Note: the PDK is modified. The flow below ran on IHP SG13G2 with a modified .lib file, in which the cells' delays, pin capacitances and power were randomly rescaled. The results are therefore not those of the original IHP SG13G2. The other PDK files (.lef, .gds, wire RC) are unchanged.

**src/rtl/uart_tx_arbiter_if.sv**
```systemverilog
// Byte-source and UART-side signals of the two-source UART transmit arbiter.
// The slave modport is the arbiter's view; the master modport is the sources' and UART's view.
interface uart_tx_arbiter_if;
    logic       req0_valid;
    logic [7:0] req0_byte;
    logic       req0_last;
    logic       req0_ready;
    logic       req1_valid;
    logic [7:0] req1_byte;
    logic       req1_last;
    logic       req1_ready;
    logic       is_transmitting;
    logic [7:0] tx_byte;
    logic       transmit;
    logic [1:0] grant;
    logic       pkt_abort;

    modport slave (
        input  req0_valid, req0_byte, req0_last,
        input  req1_valid, req1_byte, req1_last,
        input  is_transmitting,
        output req0_ready, req1_ready,
        output tx_byte, transmit, grant, pkt_abort
    );

    modport master (
        output req0_valid, req0_byte, req0_last,
        output req1_valid, req1_byte, req1_last,
        output is_transmitting,
        input  req0_ready, req1_ready,
        input  tx_byte, transmit, grant, pkt_abort
    );
endinterface

```
**src/rtl/uart_tx_arbiter.sv**
```systemverilog
// Packet-atomic round-robin arbiter sharing one UART transmitter between two
// valid/ready byte sources; a grant is held for a whole packet.
module uart_tx_arbiter #(
    parameter int MAX_PKT_LEN  = 16,
    parameter int IDLE_TIMEOUT = 255
) (
    input logic              clk,
    input logic              rst,
    uart_tx_arbiter_if.slave bus
);
    localparam int CNT_W = $clog2(MAX_PKT_LEN + 1);
    localparam int TMR_W = $clog2(IDLE_TIMEOUT + 1);
    localparam logic [CNT_W-1:0] CNT_MAX = CNT_W'(MAX_PKT_LEN);
    localparam logic [TMR_W-1:0] TMR_MAX = TMR_W'(IDLE_TIMEOUT);
    localparam logic [TMR_W-1:0] TMR_LIM = TMR_W'(IDLE_TIMEOUT - 1);

    typedef enum logic [2:0] {IDLE, FETCH, SEND, WAIT_HI, WAIT_LO} state_t;

    state_t           state, state_nxt;
    logic [1:0]       grant_r;
    logic             rr_last;
    logic [CNT_W-1:0] byte_cnt;
    logic [TMR_W-1:0] idle_tmr;
    logic             last_q;
    logic [7:0]       tx_byte_r;
    logic             pkt_abort_r;

    logic       any_valid, pick1, sel_valid, sel_last, pkt_done, tmr_expired;
    logic [7:0] sel_byte;
    logic       ready0, ready1, transmit, start, accept, release_grant, abort;

    function automatic logic [CNT_W-1:0] sat_cnt(input logic [CNT_W-1:0] v);
        return (v == CNT_MAX) ? v : v + CNT_W'(1);
    endfunction

    function automatic logic [TMR_W-1:0] sat_tmr(input logic [TMR_W-1:0] v);
        return (v == TMR_MAX) ? v : v + TMR_W'(1);
    endfunction

    assign any_valid   = bus.req0_valid | bus.req1_valid;
    // On a tie, favour the source that was not served last.
    assign pick1       = bus.req1_valid & (~bus.req0_valid | ~rr_last);
    assign sel_valid   = grant_r[1] ? bus.req1_valid : bus.req0_valid;
    assign sel_byte    = grant_r[1] ? bus.req1_byte  : bus.req0_byte;
    assign sel_last    = grant_r[1] ? bus.req1_last  : bus.req0_last;
    assign pkt_done    = last_q | (byte_cnt == CNT_MAX);
    assign tmr_expired = (idle_tmr == TMR_LIM);

    always_ff @(posedge clk or negedge rst) begin
        if (!rst) state <= IDLE;
        else      state <= state_nxt;
    end

    always_comb begin
        state_nxt = state;
        case (state)
            IDLE:    if (any_valid) state_nxt = FETCH;
            FETCH: begin
                if (sel_valid)        state_nxt = SEND;
                else if (tmr_expired) state_nxt = IDLE;
            end
            SEND:    state_nxt = WAIT_HI;
            WAIT_HI: if (bus.is_transmitting) state_nxt = WAIT_LO;
            WAIT_LO: if (!bus.is_transmitting) state_nxt = pkt_done ? IDLE : FETCH;
            default: state_nxt = IDLE;
        endcase
    end

    always_comb begin
        ready0        = 1'b0;
        ready1        = 1'b0;
        transmit      = 1'b0;
        start         = 1'b0;
        accept        = 1'b0;
        release_grant = 1'b0;
        abort         = 1'b0;
        case (state)
            IDLE:  start = any_valid;
            FETCH: begin
                ready0 = grant_r[0] & bus.req0_valid;
                ready1 = grant_r[1] & bus.req1_valid;
                accept = ready0 | ready1;
                if (!sel_valid && tmr_expired) begin
                    release_grant = 1'b1;
                    abort         = 1'b1;
                end
            end
            SEND:    transmit = 1'b1;
            WAIT_LO: begin
                if (!bus.is_transmitting && pkt_done) begin
                    release_grant = 1'b1;
                    abort         = ~last_q;
                end
            end
            default: ;
        endcase
    end

    always_ff @(posedge clk or negedge rst) begin
        if (!rst) begin
            grant_r     <= 2'b00;
            rr_last     <= 1'b1;
            byte_cnt    <= '0;
            idle_tmr    <= '0;
            last_q      <= 1'b0;
            tx_byte_r   <= 8'h00;
            pkt_abort_r <= 1'b0;
        end else begin
            pkt_abort_r <= abort;
            if (start) begin
                grant_r  <= pick1 ? 2'b10 : 2'b01;
                byte_cnt <= '0;
                idle_tmr <= '0;
            end else if (accept) begin
                tx_byte_r <= sel_byte;
                last_q    <= sel_last;
                byte_cnt  <= sat_cnt(byte_cnt);
                idle_tmr  <= '0;
            end else if (state == FETCH) begin
                idle_tmr <= sat_tmr(idle_tmr);
            end
            // rr_last remembers the owner whose packet just ended, however it ended.
            if (release_grant) begin
                grant_r <= 2'b00;
                rr_last <= grant_r[1];
            end
        end
    end

    assign bus.req0_ready = ready0;
    assign bus.req1_ready = ready1;
    assign bus.transmit   = transmit;
    assign bus.tx_byte    = tx_byte_r;
    assign bus.grant      = grant_r;
    assign bus.pkt_abort  = pkt_abort_r;
endmodule

```
**src/flat_wrapper.sv**
```systemverilog
// flat-port wrapper written by rule: the top's interface ports become plain ports
module uart_tx_arbiter_flat 
#(
    parameter int MAX_PKT_LEN  = 16,
    parameter int IDLE_TIMEOUT = 255
)
  (clk, rst, bus_req0_valid, bus_req0_byte, bus_req0_last, bus_req1_valid, bus_req1_byte, bus_req1_last, bus_is_transmitting, bus_req0_ready, bus_req1_ready, bus_tx_byte, bus_transmit, bus_grant, bus_pkt_abort);
  uart_tx_arbiter_if bus_i ();
  input logic clk;
  input logic rst;
  input wire logic [$bits(bus_i.req0_valid)-1:0] bus_req0_valid;
  input wire logic [$bits(bus_i.req0_byte)-1:0] bus_req0_byte;
  input wire logic [$bits(bus_i.req0_last)-1:0] bus_req0_last;
  input wire logic [$bits(bus_i.req1_valid)-1:0] bus_req1_valid;
  input wire logic [$bits(bus_i.req1_byte)-1:0] bus_req1_byte;
  input wire logic [$bits(bus_i.req1_last)-1:0] bus_req1_last;
  input wire logic [$bits(bus_i.is_transmitting)-1:0] bus_is_transmitting;
  output wire logic [$bits(bus_i.req0_ready)-1:0] bus_req0_ready;
  output wire logic [$bits(bus_i.req1_ready)-1:0] bus_req1_ready;
  output wire logic [$bits(bus_i.tx_byte)-1:0] bus_tx_byte;
  output wire logic [$bits(bus_i.transmit)-1:0] bus_transmit;
  output wire logic [$bits(bus_i.grant)-1:0] bus_grant;
  output wire logic [$bits(bus_i.pkt_abort)-1:0] bus_pkt_abort;
  assign bus_i.req0_valid = bus_req0_valid;
  assign bus_i.req0_byte = bus_req0_byte;
  assign bus_i.req0_last = bus_req0_last;
  assign bus_i.req1_valid = bus_req1_valid;
  assign bus_i.req1_byte = bus_req1_byte;
  assign bus_i.req1_last = bus_req1_last;
  assign bus_i.is_transmitting = bus_is_transmitting;
  assign bus_req0_ready = bus_i.req0_ready;
  assign bus_req1_ready = bus_i.req1_ready;
  assign bus_tx_byte = bus_i.tx_byte;
  assign bus_transmit = bus_i.transmit;
  assign bus_grant = bus_i.grant;
  assign bus_pkt_abort = bus_i.pkt_abort;
  uart_tx_arbiter #(.MAX_PKT_LEN(MAX_PKT_LEN), .IDLE_TIMEOUT(IDLE_TIMEOUT)) u_core (.clk(clk), .rst(rst), .bus(bus_i));
endmodule
```
**config.mk**
```make
export PLATFORM = ihp-sg13g2
export DESIGN_NAME = uart_tx_arbiter_flat
export DESIGN_NICKNAME = d
export VERILOG_FILES = /design/src/rtl/uart_tx_arbiter_if.sv /design/src/rtl/uart_tx_arbiter.sv /design/src/flat_wrapper.sv
export SDC_FILE = /design/constraint.sdc
export NUM_CORES = 1
export LEC_CHECK = 0
export BUFFER_PORTS_ARGS = -buffer_cell sg13g2_buf_2
export CAP_MARGIN = 20
export CORE_UTILIZATION = 56
export CTS_BUF_LIST = sg13g2_buf_8
export DETAILED_ROUTE_END_ITERATION = 8
export LIB_FILES = /design/modified/sg13g2_stdcell_typ_1p20V_25C.lib
export PLACE_DENSITY_LB_ADDON = 0.15
export SYNTH_ARGS = -nofsm -noshare
export SYNTH_HDL_FRONTEND = slang
export SYNTH_SLANG_ARGS = --single-unit
export TNS_END_PERCENT = 5
```
**constraint.sdc**
```tcl
create_clock -name clk -period 1.9 [get_ports clk]
set_input_delay 0.095 -clock clk [delete_from_list [all_inputs] [get_ports clk]]
set_output_delay 0.095 -clock clk [all_outputs]
set_load 0.01 [all_outputs]
```
**ihp-sg13g2_excerpts/config.mk**
```make
# From ihp-sg13g2/config.mk (excerpt)
# The design's config.mk overrides what is set with ?=.
export DONT_USE_CELLS += \
sg13g2_lgcp_1 \
sg13g2_sighold \
sg13g2_slgcp_1 \
sg13g2_dfrbp_2
export CORE_MARGIN ?= 17.5
export PLACE_DENSITY ?= 0.65
export MIN_ROUTING_LAYER    ?= Metal2
export MAX_ROUTING_LAYER    ?= Metal5
```
**ihp-sg13g2_excerpts/tech.lef**
```lef
# From ihp-sg13g2/lef/sg13g2_tech.lef (excerpt)
LAYER Metal1
  TYPE ROUTING ;
  DIRECTION HORIZONTAL ;
  PITCH 0.42 ;
  WIDTH 0.16 ;
END Metal1
LAYER Metal2
  TYPE ROUTING ;
  DIRECTION VERTICAL ;
  PITCH 0.48 ;
  WIDTH 0.20 ;
END Metal2
LAYER Metal3
  TYPE ROUTING ;
  DIRECTION HORIZONTAL ;
  PITCH 0.42 ;
  WIDTH 0.20 ;
END Metal3
LAYER Metal4
  TYPE ROUTING ;
  DIRECTION VERTICAL ;
  PITCH 0.48 ;
  WIDTH 0.20 ;
END Metal4
LAYER Metal5
  TYPE ROUTING ;
  DIRECTION HORIZONTAL ;
  PITCH 0.42 ;
  WIDTH 0.20 ;
END Metal5
# From ihp-sg13g2/lef/sg13g2_stdcell.lef (excerpt)
SITE CoreSite
  CLASS CORE ;
  SIZE 0.48 BY 3.78 ;
END CoreSite
```
**ihp-sg13g2_excerpts/setRC.tcl**
```tcl
# From ihp-sg13g2/setRC.tcl (excerpt)
# Resistance in kohm and capacitance in pF, per um of wire. Final timing uses extracted values instead.
set_layer_rc -layer Metal2 -resistance 2.53519E-03 -capacitance 1.69121E-04
set_layer_rc -layer Metal3 -resistance 1.54329E-03 -capacitance 1.82832E-04
set_layer_rc -layer Metal4 -resistance 6.31424E-04 -capacitance 1.66454E-04
set_layer_rc -layer Metal5 -resistance 6.84051E-04 -capacitance 8.57431E-05
set_wire_rc -signal -resistance 2.07259E-03 -capacitance 1.73072E-04
set_wire_rc -clock -resistance 2.48603E-03 -capacitance 1.44812E-04
```
**ihp-sg13g2_excerpts/modified/cells.lib**
```liberty
/* modified .lib: these are not the original PDK's values */
/* Excerpt of the modified library that the flow read. Cells: for some kinds of gate, the type with
   the most total area after synthesis (run 1). Some cells of the worst setup path after synthesis
   (run 1) are included. Some of that path's arcs have their delay table, with only the index points
   near the path's slews and loads. Where several tables fit an arc's edges, the slowest sets its
   delay; tables that set no delay on this path are left out. Further tables are examples, with
   their first few index points only. Other cells, attributes and tables are omitted. */
/* /design/modified/sg13g2_stdcell_typ_1p20V_25C.lib (modified) */
library (sg13g2_stdcell_typ_1p20V_25C) {
  delay_model : table_lookup;
  capacitive_load_unit (1,pf);
  leakage_power_unit : "1pW";
  time_unit : "1ns";
  voltage_unit : "1V";
  input_threshold_pct_fall : 50;
  input_threshold_pct_rise : 50;
  nom_voltage : 1.2;
  output_threshold_pct_fall : 50;
  output_threshold_pct_rise : 50;
  slew_lower_threshold_pct_fall : 20;
  slew_lower_threshold_pct_rise : 20;
  slew_upper_threshold_pct_fall : 80;
  slew_upper_threshold_pct_rise : 80;
  power_lut_template (POWER_7x7ds1) {
    variable_1 : input_transition_time;
    variable_2 : total_output_net_capacitance;
  }
  lu_table_template (TIMING_DELAY_7x7ds1) {
    variable_1 : input_net_transition;
    variable_2 : total_output_net_capacitance;
  }
  power_lut_template (passive_POWER_7x1ds1) {
    variable_1 : input_transition_time;
  }
  cell (sg13g2_a21oi_1) {
    area : 9.072;
    cell_leakage_power : 91.5816;
    pin (Y) {
      direction : "output";
      function : "!((A1*A2)+B1)";
      internal_power () {
        related_pin : "B1";
        rise_power (POWER_7x7ds1) {
          index_1 ("0.0186, 0.0966");
          index_2 ("0.001, 0.0234");
          values ( \
            "0.00171973, 0.00206285", \
            "0.00167415, 0.00187201" \
          );
        }
      }
    }
    pin (A1) {
      direction : "input";
      capacitance : 0.0029235;
      rise_capacitance : 0.00289634;
      fall_capacitance : 0.00295066;
    }
    pin (A2) {
      direction : "input";
      capacitance : 0.00295801;
      rise_capacitance : 0.00300295;
      fall_capacitance : 0.00291307;
    }
    pin (B1) {
      direction : "input";
      capacitance : 0.00279194;
      rise_capacitance : 0.00286034;
      fall_capacitance : 0.00272356;
    }
  }
  cell (sg13g2_a22oi_1) {
    area : 10.8486;
    pin (Y) {
      direction : "output";
      function : "!((A1*A2)+(B1*B2))";
      timing () {
        related_pin : "A1";
        timing_sense : negative_unate;
        timing_type : combinational;
        when : "(A2 * B1)";
        cell_fall (TIMING_DELAY_7x7ds1) {
          index_1 ("0.0186, 0.0966");
          index_2 ("0.001, 0.0234");
          values ( \
            "0.0582803, 0.182968", \
            "0.0996729, 0.238039" \
          );
        }
      }
    }
    pin (A1) {
      direction : "input";
      capacitance : 0.0030105;
      rise_capacitance : 0.00298815;
      fall_capacitance : 0.00303285;
    }
    pin (A2) {
      direction : "input";
      capacitance : 0.00300282;
      rise_capacitance : 0.00305265;
      fall_capacitance : 0.002953;
    }
    pin (B1) {
      direction : "input";
      capacitance : 0.00294673;
      rise_capacitance : 0.0030798;
      fall_capacitance : 0.00281368;
    }
    pin (B2) {
      direction : "input";
      capacitance : 0.00292493;
      rise_capacitance : 0.00298643;
      fall_capacitance : 0.00286344;
    }
  }
  cell (sg13g2_and2_1) {
    area : 9.072;
    cell_leakage_power : 133.482;
    pin (X) {
      direction : "output";
      function : "(A*B)";
      timing () {
        related_pin : "A";
        timing_sense : positive_unate;
        timing_type : combinational;
        cell_rise (TIMING_DELAY_7x7ds1) {
          index_1 ("0.0186, 0.0966");
          index_2 ("0.001, 0.0234, 0.039");
          values ( \
            "0.0835348, 0.170203, 0.225269", \
            "0.124094, 0.211989, 0.266959" \
          );
        }
      }
    }
    pin (A) {
      direction : "input";
      capacitance : 0.00312735;
      rise_capacitance : 0.00312958;
      fall_capacitance : 0.00312511;
    }
    pin (B) {
      direction : "input";
      capacitance : 0.00311943;
      rise_capacitance : 0.00318508;
      fall_capacitance : 0.00305377;
    }
  }
  cell (sg13g2_buf_4) {
    area : 14.5152;
    pin (X) {
      direction : "output";
      function : "A";
      timing () {
        related_pin : "A";
        timing_sense : positive_unate;
        timing_type : combinational;
        cell_fall (TIMING_DELAY_7x7ds1) {
          index_1 ("0.0186, 0.0966, 0.174");
          index_2 ("0.001, 0.0936");
          values ( \
            "0.0961647, 0.195035", \
            "0.153761, 0.254185", \
            "0.191769, 0.295404" \
          );
        }
      }
    }
    pin (A) {
      direction : "input";
      capacitance : 0.00318385;
      rise_capacitance : 0.00331891;
      fall_capacitance : 0.00304879;
    }
  }
  cell (sg13g2_buf_8) {
    area : 23.5872;
    cell_leakage_power : 1080.6;
    pin (X) {
      direction : "output";
      function : "A";
      timing () {
        related_pin : "A";
        timing_sense : positive_unate;
        timing_type : combinational;
        cell_rise (TIMING_DELAY_7x7ds1) {
          index_1 ("0.0186, 0.0966, 0.174");
          index_2 ("0.001, 0.1872");
          values ( \
            "0.0860404, 0.198215", \
            "0.144265, 0.25825", \
            "0.182145, 0.299154" \
          );
        }
      }
    }
    pin (A) {
      direction : "input";
      capacitance : 0.00736657;
      rise_capacitance : 0.00748961;
      fall_capacitance : 0.00724354;
    }
  }
  cell (sg13g2_dfrbpq_1) {
    area : 48.9888;
    cell_leakage_power : 484.99;
    pin (Q) {
      direction : "output";
      function : "IQ";
      timing () {
        related_pin : "CLK";
        timing_sense : non_unate;
        timing_type : rising_edge;
        cell_rise (TIMING_DELAY_7x7ds1) {
          index_1 ("0.0186, 0.0966");
          index_2 ("0.001, 0.0234, 0.039");
          values ( \
            "0.175069, 0.248143, 0.296657", \
            "0.217149, 0.290866, 0.33951" \
          );
        }
      }
    }
    pin (CLK) {
      direction : "input";
      capacitance : 0.00324053;
      rise_capacitance : 0.00347414;
      fall_capacitance : 0.00296797;
      internal_power () {
        rise_power (passive_POWER_7x1ds1) {
          index_1 ("0.0186, 0.0966");
          values ( \
            "0.00850604, 0.00820859" \
          );
        }
      }
    }
    pin (D) {
      direction : "input";
      capacitance : 0.00166096;
      rise_capacitance : 0.00164915;
      fall_capacitance : 0.00167277;
    }
    pin (RESET_B) {
      direction : "input";
      capacitance : 0.00595139;
      rise_capacitance : 0.00596301;
      fall_capacitance : 0.0059417;
    }
    ff (IQ,IQN) {
      clear : "RESET_B'";
      clocked_on : "CLK";
      next_state : "D";
    }
  }
  cell (sg13g2_inv_1) {
    area : 5.4432;
    cell_leakage_power : 71.1936;
    pin (Y) {
      direction : "output";
      function : "!(A)";
      timing () {
        related_pin : "A";
        timing_sense : negative_unate;
        timing_type : combinational;
        cell_rise (TIMING_DELAY_7x7ds1) {
          index_1 ("0.0186, 0.0966, 0.174");
          index_2 ("0.001, 0.0234");
          values ( \
            "0.0326979, 0.134986", \
            "0.0633351, 0.202533", \
            "0.0786403, 0.256038" \
          );
        }
      }
    }
    pin (A) {
      direction : "input";
      capacitance : 0.00364166;
      rise_capacitance : 0.00370738;
      fall_capacitance : 0.00357595;
    }
  }
  cell (sg13g2_mux2_1) {
    area : 18.144;
    cell_leakage_power : 426.166;
    pin (X) {
      direction : "output";
      function : "(!S*A0)+(S*A1)";
      timing () {
        related_pin : "A0";
        timing_sense : positive_unate;
        timing_type : combinational;
        cell_rise (TIMING_DELAY_7x7ds1) {
          index_1 ("0.0186, 0.0966");
          index_2 ("0.001, 0.0234");
          values ( \
            "0.0785401, 0.148746", \
            "0.113845, 0.184382" \
          );
        }
      }
    }
    pin (A0) {
      direction : "input";
      capacitance : 0.00347569;
      rise_capacitance : 0.00352876;
      fall_capacitance : 0.0034226;
    }
    pin (A1) {
      direction : "input";
      capacitance : 0.00360576;
      rise_capacitance : 0.00365862;
      fall_capacitance : 0.0035529;
    }
    pin (S) {
      direction : "input";
      capacitance : 0.00631289;
      rise_capacitance : 0.00637074;
      fall_capacitance : 0.00625504;
    }
  }
  cell (sg13g2_nand2_1) {
    area : 7.2576;
    cell_leakage_power : 69.0588;
    pin (Y) {
      direction : "output";
      function : "!(A*B)";
    }
    pin (A) {
      direction : "input";
      capacitance : 0.00277049;
      rise_capacitance : 0.00281053;
      fall_capacitance : 0.00273045;
    }
    pin (B) {
      direction : "input";
      capacitance : 0.002859;
      rise_capacitance : 0.00297219;
      fall_capacitance : 0.00274579;
    }
  }
  cell (sg13g2_nand4_1) {
    area : 10.8864;
    pin (Y) {
      direction : "output";
      function : "!(A*B*C*D)";
      timing () {
        related_pin : "C";
        timing_sense : negative_unate;
        timing_type : combinational;
        cell_fall (TIMING_DELAY_7x7ds1) {
          index_1 ("0.3294, 0.6408");
          index_2 ("0.001, 0.0234");
          values ( \
            "0.219378, 0.529187", \
            "0.271721, 0.646521" \
          );
        }
      }
    }
    pin (A) {
      direction : "input";
      capacitance : 0.00275619;
      rise_capacitance : 0.00278637;
      fall_capacitance : 0.002726;
    }
    pin (B) {
      direction : "input";
      capacitance : 0.00288993;
      rise_capacitance : 0.0029827;
      fall_capacitance : 0.00279714;
    }
    pin (C) {
      direction : "input";
      capacitance : 0.00290791;
      rise_capacitance : 0.00301288;
      fall_capacitance : 0.00280293;
    }
    pin (D) {
      direction : "input";
      capacitance : 0.00287937;
      rise_capacitance : 0.00299642;
      fall_capacitance : 0.00276232;
    }
  }
  cell (sg13g2_nor2_1) {
    area : 7.2576;
    cell_leakage_power : 82.9235;
    pin (Y) {
      direction : "output";
      function : "!(A+B)";
      internal_power () {
        related_pin : "B";
        rise_power (POWER_7x7ds1) {
          index_1 ("0.0186, 0.0966, 0.174");
          index_2 ("0.001, 0.0234, 0.039");
          values ( \
            "0.00173909, 0.00206437, 0.00206633", \
            "0.00167415, 0.00186717, 0.00189482", \
            "0.00179412, 0.00184995, 0.00186477" \
          );
        }
      }
    }
    pin (A) {
      direction : "input";
      capacitance : 0.00304068;
      rise_capacitance : 0.00301218;
      fall_capacitance : 0.00306918;
    }
    pin (B) {
      direction : "input";
      capacitance : 0.00291906;
      rise_capacitance : 0.00299277;
      fall_capacitance : 0.00284534;
    }
  }
  cell (sg13g2_nor3_2) {
    area : 16.3296;
    pin (Y) {
      direction : "output";
      function : "!(A+B+C)";
      timing () {
        related_pin : "C";
        timing_sense : negative_unate;
        timing_type : combinational;
        cell_rise (TIMING_DELAY_7x7ds1) {
          index_1 ("0.0186, 0.0966, 0.174");
          index_2 ("0.001, 0.0468, 0.078");
          values ( \
            "0.0759286, 0.415783, 0.640845", \
            "0.114025, 0.463856, 0.690094", \
            "0.137417, 0.514055, 0.740199" \
          );
        }
      }
    }
    pin (A) {
      direction : "input";
      capacitance : 0.00575969;
      rise_capacitance : 0.00569391;
      fall_capacitance : 0.00582547;
    }
    pin (B) {
      direction : "input";
      capacitance : 0.0057518;
      rise_capacitance : 0.00575015;
      fall_capacitance : 0.00575344;
    }
    pin (C) {
      direction : "input";
      capacitance : 0.00557185;
      rise_capacitance : 0.00574315;
      fall_capacitance : 0.00540054;
    }
  }
  cell (sg13g2_o21ai_1) {
    area : 9.072;
    cell_leakage_power : 98.7792;
    pin (Y) {
      direction : "output";
      function : "!((A1+A2)*B1)";
      timing () {
        related_pin : "B1";
        timing_sense : negative_unate;
        timing_type : combinational;
        when : "(!A1 * A2)";
        cell_fall (TIMING_DELAY_7x7ds1) {
          index_1 ("0.0966, 0.174, 0.3294");
          index_2 ("0.001, 0.0234, 0.039");
          values ( \
            "0.0620956, 0.199535, 0.278465", \
            "0.0754514, 0.240376, 0.32466", \
            "0.092539, 0.303354, 0.402053" \
          );
        }
      }
    }
    pin (A1) {
      direction : "input";
      capacitance : 0.00316926;
      rise_capacitance : 0.00325633;
      fall_capacitance : 0.00308218;
    }
    pin (A2) {
      direction : "input";
      capacitance : 0.00314016;
      rise_capacitance : 0.00331589;
      fall_capacitance : 0.00296444;
    }
    pin (B1) {
      direction : "input";
      capacitance : 0.00301705;
      rise_capacitance : 0.00310164;
      fall_capacitance : 0.00293246;
    }
  }
  cell (sg13g2_or3_1) {
    area : 12.7008;
    cell_leakage_power : 107.292;
    pin (X) {
      direction : "output";
      function : "(A+B+C)";
      timing () {
        related_pin : "A";
        timing_sense : positive_unate;
        timing_type : combinational;
        cell_rise (TIMING_DELAY_7x7ds1) {
          index_1 ("0.0186, 0.0966, 0.174");
          index_2 ("0.001, 0.0234, 0.039");
          values ( \
            "0.0645564, 0.132197, 0.175907", \
            "0.105442, 0.173477, 0.217147", \
            "0.133239, 0.202366, 0.245998" \
          );
        }
      }
    }
    pin (A) {
      direction : "input";
      capacitance : 0.00308713;
      rise_capacitance : 0.00309972;
      fall_capacitance : 0.00307456;
    }
    pin (B) {
      direction : "input";
      capacitance : 0.00300788;
      rise_capacitance : 0.00305161;
      fall_capacitance : 0.00296415;
    }
    pin (C) {
      direction : "input";
      capacitance : 0.00285967;
      rise_capacitance : 0.00297427;
      fall_capacitance : 0.00274507;
    }
  }
  cell (sg13g2_xor2_1) {
    area : 14.5152;
    cell_leakage_power : 295.707;
    pin (X) {
      direction : "output";
      function : "(A^B)";
      timing () {
        related_pin : "A";
        timing_sense : non_unate;
        timing_type : combinational;
        cell_rise (TIMING_DELAY_7x7ds1) {
          index_1 ("0.0186, 0.0966, 0.174");
          index_2 ("0.001, 0.0234, 0.039");
          values ( \
            "0.0575517, 0.186854, 0.275412", \
            "0.0855928, 0.219292, 0.308138", \
            "0.102753, 0.246597, 0.336188" \
          );
        }
      }
    }
    pin (A) {
      direction : "input";
      capacitance : 0.00608999;
      rise_capacitance : 0.00616247;
      fall_capacitance : 0.00601749;
    }
    pin (B) {
      direction : "input";
      capacitance : 0.00544375;
      rise_capacitance : 0.00552978;
      fall_capacitance : 0.00535772;
    }
  }
}
```
The following results are with the modified .lib, not the original.
* Word-level counts from Yosys, hierarchy flattened *
Cells that the tools add are included.

storage, ports and cells
  register bits = 29
  input bits = 23
  output and inout bits = 14

cells by class
  add/sub/neg operators = 2
  eq/ne operators = 13
  multiplexer cells = 30
  bitwise gates (word level) = 11
  reductions and logical operators = 12

operators with widths
  cell                 number
  $mux 8               5
  $eq 8x8->1 const B   2
  $mux 3               5
  $mux 5               3
  $pmux 3 s5           1
  $mux 1               11
  $add 8x1->8 const B  1
  $eq 3x2->1 const B   2
  $mux 2               3
  $ne 3x1->1 const B   2
  $reduce_and 2->1     3
  $add 5x1->5 const B  1
  $eq 5x5->1 const B   1
  $ne 2x1->1 const B   2
  $ne 2x2->1 const B   2
  $not 1->1            4
  $or 1x1->1           4
  $pmux 1 s2           2
  $reduce_and 4->1     1
  $reduce_bool 2->1    2
  $and 1x1->1          3
  $eq 3x1->1 const B   1
  $eq 3x3->1 const B   1
  $logic_not 3->1      1
  3 further kinds      5

* Longest topological paths before layout *
Gate-level depths: netlist (run 1).

  depth after elaboration = 6
  depth in mapped cells = 8
  gate-level depth less buffers = 5

* Least setup slack after synthesis (run 1) *
OpenSTA, ideal clock, no wires.

  path kind = register to register
  start = register u_core.grant_r[1] (netlist: u_core.bus.grant[1])
  end = register u_core.byte_cnt[4]
  setup time = 0.142 ns
  arrival time = 1.416 ns
  data required time = 1.758 ns
  path slack = 0.342 ns
  cell stages (with the launch flop) = 8
  path buffers = 2
  cells stage by stage = dfrbpq_1 -> buf_8 -> a22oi_1 -> buf_4 -> nor3_2 -> nand4_1 -> nand3_1 -> o21ai_1

on the way
  longest elaborated chain between the ends = 5

RTL lines
  item                                RTL line                text
  start, declared                     uart_tx_arbiter.sv:20   logic [1:0] grant_r;
  start signal, assigned              uart_tx_arbiter.sv:111  grant_r <= pick1 ? 2'b10 : 2'b01;
  $and 1x1->1                         uart_tx_arbiter.sv:81   ready1 = grant_r[1] & bus.req1_valid;
  $or 1x1->1                          uart_tx_arbiter.sv:82   accept = ready0 | ready1;
  $mux 1                              uart_tx_arbiter.sv:77   case (state)
  $reduce_bool 2->1 (no source line)  --
  $reduce_and 2->1 (no source line)   --
  end signal, assigned                uart_tx_arbiter.sv:117  byte_cnt <= sat_cnt(byte_cnt);
  end, declared                       uart_tx_arbiter.sv:22   logic [CNT_W-1:0] byte_cnt;

No other way between the ends.
A chain may end at the register's enable or synchronous reset.

* Final worst setup path (run 1) *
  start = register u_core.state[1]
  end = register u_core.byte_cnt[4]

on the way
  longest elaborated chain between the ends = 4
  elaborated cells on any way between the ends = 8

RTL lines
  item                                                              RTL line               text
  start, declared                                                   uart_tx_arbiter.sv:19  state_t state, state_nxt;
  start signal, assigned                                            uart_tx_arbiter.sv:51  else state <= state_nxt;
  $eq 3x1->1 or $logic_not 3->1 (tied branches)                     uart_tx_arbiter.sv:77
  $mux 1                                                            uart_tx_arbiter.sv:77
  $reduce_bool 2->1 (no source line) or $ne 2x1->1 (tied branches)  --
  $reduce_and 2->1 (no source line)                                 --

Parallel ways exist; a longest one is shown, timed or not.

* Use of the excerpt's cells after synthesis (run 1) *
cells by type
  cell type         number  total area (um2)
  dfrbpq_1          29      1420.7
  a21oi_1           29      263.1
  nor2_1            20      145.2
  and2_1            13      117.9
  o21ai_1           13      117.9
  nand2_1           13      94.3
  mux2_1            3       54.4
  buf_8             2       47.2
  buf_4             3       43.5
  nand4_1           4       43.5
  inv_1             7       38.1
  xor2_1            2       29.0
  or3_1             2       25.4
  a22oi_1           2       21.7
  nor3_2            1       16.3
  other types (14)  39      390.1
  total             182     2868.5

* Slew, load and delay along the worst setup path after synthesis (run 1) *
OpenSTA, ideal clock, no wires.

launch
  path kind = register to register
  launch clock arrival = 0.0000 ns

arcs
  cell type  timing arc  edges         input transition (ns)  fanout  load capacitance (pF)  cell delay (ns)
  dfrbpq_1   CLK -> Q    rise -> rise  0.0000                 2       0.0175                 0.2187
  buf_8      A -> X      rise -> rise  0.0901                 5       0.0182                 0.1499
  a22oi_1    A1 -> Y     rise -> fall  0.0400                 1       0.0030                 0.0814
  buf_4      A -> X      fall -> fall  0.0686                 7       0.0231                 0.1569
  nor3_2     C -> Y      fall -> rise  0.0523                 9       0.0306                 0.3145
  nand4_1    C -> Y      rise -> fall  0.3714                 2       0.0057                 0.2934
  nand3_1    C -> Y      fall -> rise  0.1953                 1       0.0031                 0.1351
  o21ai_1    B1 -> Y     rise -> fall  0.0966                 1       0.0017                 0.0662

at the end point
  arrival time = 1.4161 ns
  data required time = 1.7578 ns
  path slack = 0.3417 ns

The following results are with the modified .lib, not the original.
==> out/metrics.cfg, run 1 <==
[status]
status = complete, no violations

[logic_synthesis]
synthCells = 182
synth_area_leaders = dfrbpq_1, a21oi_1, nor2_1
avgSynthCellArea_um2 = 15.8
yosysTopAreaCell = dfrbpq_1
syn_nets = 205
yosys_warnings = 1
synth.distinct_cells = 29
synth_top_area_share_pct = 49.5
synth_area_mm2 = 0.00287
ys_seq_elements = 29
yosysSeqAreaShare_pct = 49.5

[clock_network]
cts_max_level = 3
cts_buffer_depth = 2
worstSkewPairLatency_ns = 0.27
ctsHoldBuffers = 0
clk_pin_slew_ns = 0.04
cts_buffers = 9
clock_tree.root_cell = buf_8
cts.sinks = 29
tritoncts = built

[worst_hold_path]
min_from = bus_is_transmitting
hp-class = input port to flop

[timing]
slew_violations = 0
rsz0062_at_grt = no
finClkSkew_ns = 0.00309
fin_setup_tns_ns = 0
drv_fanout = 0
layout_setup_ws_ns = 0.208
setup_viol = 0
fmax_ghz = 0.591
hold_violations = 0
hold_ws_ns = 0.0913
tightestPinTransition_ns = 0.426
post-route-min-period_ns = 1.69
relSlewSlack_pct = 83.0
final.period_utilization_pct = 89.1

[finish]
layout-drive-gt1-share_pct = 20.9
n_fill_cell = 212
layoutNonFillerInstCount = 239
ff_latch_area_mm2 = 0.00142
nets = 261
multi_input_area_mm2 = 0.00131
area_delta_synth_final_pct = 19.9
fin_util_pct = 71.1
n_antenna_cell = 0
final_cell_area_mm2 = 0.00344

[global_route]
antenna_found_initial = 0
grt_max_degree = 9
grt_overflow = 0
grt_pass1_wl_um = 9060
grt_pass1_vias = 1470
track_usage_pct = 7.52

[placement]
place_ws_ns = 0.256
port_buffers = 36
place_congestion = 0.585
dpl.cell_count = 227
postPlaceCellArea_mm2 = 0.00321
hpwl_um = 4370

[worst_setup_path]
crit_path_end = u_core.byte_cnt[4]$_DFFE_PN0P_
reg2reg_from = u_core.state[1]$_DFFE_PN0P_
r2r-end = u_core.byte_cnt[4]$_DFFE_PN0P_
r2r_slack_ns = 0.21
worstSetupStartpoint = u_core.state[1]$_DFFE_PN0P_
start_kind = flop
required_ns = 2.03
arrival_ns = 1.82
cp_max_fo = 7
rr_worst_depth = 6
endpoint_kind = flop
path_class = flop to flop

[floorplan]
die_h_um = 107
die_w_um = 107
coreArea_mm2 = 0.00483
start_util_pct = 59.3
die-area_mm2 = 0.0114
rows = 18
nWellTaps = 0
num_io_pins = 37

[power_and_ir_drop]
peakVddDrop_mv = 7.09
leakage_nw = 162
power_per_cell_area_mw_per_mm2 = 636
total_power_mw = 2.19

[drt]
avgRoutedWirePerCell_um = 23.2
ant_nets = 0
drc = 0
detail_route.iter0.violations = 111
vias_per_cell = 6.35
drt_first_pass_iters = 4
num_vias = 1518
routed_wl_um = 5540

[flow_run]
cap_violations = 0

-- logic make-up (layout without fill, tap and decap cells) --
kind of cell              count (synthesis)  after routing  synth area share (%)
DFF                                      29             29                  49.5
muxes                                     3              3                  1.90
AOI/OAI and AO/OA                        46             46                  15.0
and+or+nand+nor                          88             88                  27.5
xor gates and xnor gates                  2              2                  1.01
buffers and inverters                    14             71                  5.06
-- synthesized netlist by cell type --
cell and count:
a21o_1 1, nand2b_2 1, nand4_1 4, and2_1 13, buf_8 2, buf_4 3
nor2_1 20, nand2b_1 4, nand3_1 6, dfrbpq_1 29, or2_1 2, o21ai_1 13
nor2b_1 7, and3_1 2, buf_2 1, nand2_1 13, a221oi_1 1, buf_1 1
nor2b_2 1, nand3b_1 2, inv_1 7, or3_1 2, xor2_1 2, a21oi_1 29
nor3_1 7, nor3_2 1, a22oi_1 2, nor4_1 3, mux2_1 3
-- report_power, final --
part	internal (mW)	total [mW]	switching (mW)
registers	0.843	0.951	0.108
clock network	0.390	0.570	0.180
logic	0.287	0.665	0.378
total	1.52	2.19	0.666
-- flip-flops by register name, summed over array words and instances (netlist names) --
name and cells:
u_core.bus.grant 2, u_core.idle_tmr 8, u_core.rr_last 1, u_core.last_q 1, u_core.byte_cnt 5, u_core.state 3, u_core.bus.pkt_abort 1, u_core.bus.tx_byte 8
-- cell usage in the layout (no fill, tap or decap), types with 2 or more instances in the layout --
cell,instances
buf_2,37
a21oi_1,29
dfrbpq_1,29
nor2_1,19
buf_1,15
o21ai_1,13
nand2_1,13
and2_1,13
inv_1,10
buf_8,9
nor3_1,7
nor2b_1,7
nand3_1,6
nand4_1,4
nand2b_1,4
nor4_1,3
mux2_1,3
and3_1,2
or2_1,2
a22oi_1,2
nand3b_1,2
or3_1,2
xor2_1,2
-- metal layers --
metal   share of wire (%)  routed length [µm]  global-route usage [%]  up-vias
Metal5                  0                   0                       0        -
Metal4                4.9                 270                  0.0868        0
Metal3                 45                2460                    11.4       54
Metal2                 51                2800                    19.7      699
Metal1                  -                   -                       -      765
-- how the worst min path moves through the flow --
stage | end | slack [ns] | depth (start not counted)
final | u_core.state[2]$_DFFE_PN0P_ | 0.09 | 2
after global routing | u_core.state[2]$_DFFE_PN0P_ | 0.08 | 2
after CTS | u_core.state[2]$_DFFE_PN0P_ | 0.08 | 2
after detailed placement | u_core.rr_last$_DFFE_PN1P_ | 0.36 | 1
after floorplan | u_core.bus.grant[0]$_DFFE_PN0P_ | 0.20 | 0
after global placement | u_core.byte_cnt[4]$_DFFE_PN0P_ | 0.34 | 1
-- repair_timing --
action                     4_1_cts  5_1_grt
setup endpoints to repair        0        3
setup buffers                    0        0
gates resized for setup          0        1
-- worst max-delay path, cell delays in order, from the launching register on --
cell and delay [ns]:
dfrbpq_1 0.25, nand2b_2 0.27, nor3_2 0.28, buf_2 0.29, nand4_1 0.24, nand3_1 0.14, o21ai_1 0.09
-- layout make-up --
type,count,share of cell area (%)
sequential,29,41.3
inverter,7,1.11
clock buffer,9,6.17
timing repair buffer,52,12.9
multi-input combinational,139,38.0
clock inverter,3,0.475
(Power assumes the default switching activity.)
==> run 2: changes to the inputs <==
CORE_MARGIN = 24   (was not set)
The following results are with the modified .lib, not the original.
==> run 2 against run 1 <==
Sequential cell count unchanged. Combinational power about the same. Cell count increased by 0.42%. Count of clock-buffer cells in the layout stayed put. Total power hardly changed. Utilization fell by 0.37 points. Sequential share of layout area decreased by 0.065 points. First-iteration DRC count shrank 9.9%. Fmax rose by 0.74%. Critical path depth up 1. Sequential power hardly changed.
==> out/metrics.cfg, run 2 (same netlist as run 1, synthesis figures left out) <==
[timing]
finClkSkew_ns = 0.00260
tightestPinTransition_ns = 0.401
rsz0062_at_grt = no
relSlewSlack_pct = 84.0
fin_setup_tns_ns = 0
setup_viol = 0
drv_fanout = 0
fmax_ghz = 0.595
post-route-min-period_ns = 1.68
hold_violations = 0
slew_violations = 0
final.period_utilization_pct = 88.4

[floorplan]
die_h_um = 120
nWellTaps = 0
die_w_um = 120
coreArea_mm2 = 0.00487
num_io_pins = 37
start_util_pct = 58.9
die-area_mm2 = 0.0143
rows = 18

[drt]
ant_nets = 0
drc = 0
drt_first_pass_iters = 4
routed_wl_um = 5660
detail_route.iter0.violations = 100
num_vias = 1428
vias_per_cell = 5.95
avgRoutedWirePerCell_um = 23.6

[placement]
postPlaceCellArea_mm2 = 0.00321
dpl.cell_count = 228
place_congestion = 0.539
hpwl_um = 4480
port_buffers = 36

[clock_network]
tritoncts = built
cts_buffer_depth = 2
cts_buffers = 9
clk_pin_slew_ns = 0.04
worstSkewPairLatency_ns = 0.27
cts.sinks = 29
cts_max_level = 3
clock_tree.root_cell = buf_8
ctsHoldBuffers = 0

[finish]
layout_common_cells = buf_2, a21oi_1, dfrbpq_1
final_common_cell = buf_2
layoutNonFillerInstCount = 240
final_cell_area_mm2 = 0.00344
fin_util_pct = 70.8
layout-drive-gt1-share_pct = 20.4
nets = 262
n_antenna_cell = 0
area_delta_synth_final_pct = 20.1

[power_and_ir_drop]
p_sw_share_pct = 30.5
comb_power_share_pct = 30.4
leakage_nw = 165
net-switching-power_mw = 0.666
peakVddDrop_mv = 5.13
clock_power_share_pct = 26.0
power_per_cell_area_mw_per_mm2 = 634
p_int_mw = 1.52
pwr-share-seq_pct = 43.6

[worst_setup_path]
arrival_ns = 1.81
path_class = flop to flop
required_ns = 2.03
cp_max_fo = 7
endpoint_kind = flop
start_kind = flop

[global_route]
grt_max_degree = 9
track_usage_pct = 5.93
antenna_found_initial = 0
grt_pass1_wl_um = 9040
grt_overflow = 0
grt_pass1_vias = 1497

[flow_run]
cap_violations = 0

[status]
status = complete, no violations

[worst_hold_path]
hp-class = input port to flop

## run 2: changes by cell type in the layout (fill, tap and decap cells not counted)
cell,delta
buf_2,-1
buf_1,+2
## run 2: worst paths after layout
| check | cells after the start | from | end | slack (ns) |
|---|---|---|---|---|
| setup / recovery | 7 | u_core.state[1]$_DFFE_PN0P_ | u_core.idle_tmr[2]$_DFFE_PN0P_ | 0.22 |
| hold / removal | 2 | bus_is_transmitting | u_core.state[2]$_DFFE_PN0P_ | 0.09 |
| setup reg to reg | 7 | u_core.state[1]$_DFFE_PN0P_ | u_core.idle_tmr[2]$_DFFE_PN0P_ | 0.22 |
| hold reg to reg | 1 | u_core.byte_cnt[4]$_DFFE_PN0P_ | u_core.byte_cnt[4]$_DFFE_PN0P_ | 0.35 |
| max in group asynchronous | 2 | rst | u_core.state[0]$_DFFE_PN0P_ | 1.21 |
| min in group asynchronous | 1 | rst | u_core.bus.tx_byte[2]$_DFFE_PN0P_ | 0.16 |
## run 2: area by class of cell
| cell class | count | area (µm²) |
|---|---|---|
| Fill cell | 212 | 1420 |
| Inverter | 7 | 38.1 |
| Timing Repair Buffer | 53 | 450 |
| Clock inverter | 3 | 16.3 |
| Multi-Input combinational cell | 139 | 1310 |
| Clock buffer | 9 | 212 |
| Sequential cell | 29 | 1420 |
## run 2: worst max-delay path, stage by stage (launching register included)
cell and delay (ns):
dfrbpq_1 0.26, nand2b_2 0.27, nor3_2 0.27, buf_1 0.27, buf_1 0.21, nor2b_1 0.09
o21ai_1 0.07, a21oi_1 0.10
## run 2: routing by layer
metal	wire [µm]	share of wire, %	track usage (%)	vias to the layer above
Metal3	2600	46	9.75	37
Metal4	141	2.5	0	0
Metal1	-	-	-	768
Metal2	2920	52	14.5	623
Metal5	0	0	0	-
## run 2: power by group through the flow
stage	Sequential (mW)	Clock, mW	Combinational, mW
after floorplan	0.943	0	0.451
after global placement	0.948	0	0.635
after detailed placement	0.955	0	0.664
after CTS	0.951	0.581	0.665
after global routing	0.971	0.609	0.753
final	0.952	0.569	0.663
## run 2: per-stage QoR
step | hold WS [ns] | worst slack (ns) | total power [mW]
after floorplan | 0.201 | 0.342 | 1.39
after global placement | 0.337 | 0.341 | 1.58
after detailed placement | 0.343 | 0.255 | 1.62
after CTS | 0.0710 | 0.148 | 2.20
after global routing | 0.0667 | 0.0224 | 2.33
final | 0.0898 | 0.220 | 2.19
## run 2: repair_timing
action / in CTS / in global routing
gates resized for setup: 0 / 1
endpoints found under the setup margin: 0 / 1
setup buffers: 0 / 0
==> run 3: changes to the inputs <==
CORE_MARGIN = 20   (was 24)
PLACE_DENSITY_LB_ADDON = 0.08   (was 0.15)
The following results are with the modified .lib, not the original.
==> run 3 against run 2 <==
First-iteration DRC count is 19% lower. Hold slack better by 0.0019 ns. Clock skew is 0.0026 ns higher. Utilization is 0.40 points higher. Largest power group unchanged. Highest routed layer unchanged.
==> out/metrics.cfg, run 3 (same netlist as run 1, synthesis figures left out) <==
[timing]
slew_violations = 0
setup_viol = 0
fmax_ghz = 0.578
rsz0062_at_grt = no
tightestPinTransition_ns = 0.403
post-route-min-period_ns = 1.73
final.period_utilization_pct = 91.0
relSlewSlack_pct = 83.9
finClkSkew_ns = 0.00520
drv_fanout = 0
hold_violations = 0
fin_setup_tns_ns = 0

[global_route]
grt_pass1_wl_um = 8990
grt_max_degree = 9
antenna_found_initial = 0
track_usage_pct = 6.70
grt_overflow = 0
grt_pass1_vias = 1476

[drt]
drt_first_pass_iters = 4
dr_wl_metal3_um = 2430
avgRoutedWirePerCell_um = 23.6
detail_route.iter0.violations = 81
metal2_length_um = 3030
routed_wl_um = 5650
vias_per_cell = 6.14
wl_metal4_um = 199
num_vias = 1473
ant_nets = 0
drc = 0

[clock_network]
clock_tree.root_cell = buf_8
cts_setup_buffers = 0
cts_max_level = 3
cts_buffers = 9
cts_resized = 0
tritoncts = built
clk_pin_slew_ns = 0.04
worstSkewPairLatency_ns = 0.27
cts.sinks = 29
ctsHoldBuffers = 0
cts_buffer_depth = 2

[worst_setup_path]
slowest_stage = nor3_2
start_kind = flop
slowest_delay_ns = 0.31
path_class = flop to flop
path_delay_family = simple AND/OR/NAND/NOR gates
cp_common_cell = buf_1
cp_max_fo = 7
cp_cell_sequence = nand2b_2 > nor3_2 > buf_1 > buf_1 > nor2_1 > a21oi_1
arrival_ns = 1.84
endpoint_kind = flop
critPathBufInv = 2
required_ns = 2.01

[placement]
port_buffers = 36
hpwl_um = 4420
place_congestion = 0.549

[floorplan]
rows = 18
coreArea_mm2 = 0.00483
die_h_um = 112
die_w_um = 112
die-area_mm2 = 0.0124
nWellTaps = 0
start_util_pct = 59.3
num_io_pins = 37

[status]
status = complete, no violations

[worst_hold_path]
hp-class = input port to flop

[power_and_ir_drop]
power_per_cell_area_mw_per_mm2 = 633
peakVddDrop_mv = 4.59
leakage_nw = 156
total_power_mw = 2.18

[finish]
layout_common_cells = buf_2, a21oi_1, dfrbpq_1
final_common_cell = buf_2
nets = 262
n_antenna_cell = 0
area_delta_synth_final_pct = 19.9
layout-drive-gt1-share_pct = 20.0

[flow_run]
cap_violations = 0

## run 3: cell types whose count changed in the layout (fill, tap and decap cells not counted)
cell	before	now
nor2_2	1	0
nor2_1	19	20
## run 3: path summary, 6_finish.rpt
check	slack, ns	endpoint	start	depth (start not counted)
worst max register to register	0.17	u_core.bus.tx_byte[1]$_DFFE_PN0P_	u_core.state[1]$_DFFE_PN0P_	6
worst max-delay path	0.17	u_core.bus.tx_byte[1]$_DFFE_PN0P_	u_core.state[1]$_DFFE_PN0P_	6
max in group asynchronous	1.24	u_core.bus.pkt_abort$_DFF_PN0_	rst	2
min in group asynchronous	0.17	u_core.bus.tx_byte[3]$_DFFE_PN0P_	rst	1
worst min-delay path	0.09	u_core.state[2]$_DFFE_PN0P_	bus_is_transmitting	2
worst min register to register	0.36	u_core.byte_cnt[4]$_DFFE_PN0P_	u_core.byte_cnt[4]$_DFFE_PN0P_	1
## run 3: layer usage
layer / GRT usage [%] / part of all wire [%]
Metal2: 17.9 / 54
Metal3: 9.86 / 43
Metal4: 0.117 / 3.5
Metal5: 0 / 0
## run 3: metrics by stage
step / setup WS [ns] / hold WS, ns / cells / instance area [µm²] / utilization [%]
6_report: 0.171 / 0.0917 / 240 / 3440 / 71.2
5_1_grt: 0.0100 / 0.0951 / 240 / 3440 / 71.2
2_1_floorplan: 0.342 / 0.201 / 182 / 2870 / -
3_3_place_gp: 0.297 / 0.334 / 228 / 3210 / 66.4
4_1_cts: 0.152 / 0.0738 / 240 / 3440 / 71.2
3_5_place_dp: 0.182 / 0.341 / 228 / 3210 / 66.4
## run 3: area by class of cell
class	count	area [µm²]
inverter	7	38.1
fill	231	1390
timing repair buffer	53	450
clock inverter	3	16.3
multi-input combinational	139	1300
clock buffer	9	212
sequential	29	1420
## run 3: power breakdown
part | total, mW | switching, mW | internal, mW
logic | 0.652 | 0.368 | 0.284
clock network | 0.567 | 0.177 | 0.390
registers | 0.959 | 0.116 | 0.843
total | 2.18 | 0.661 | 1.52
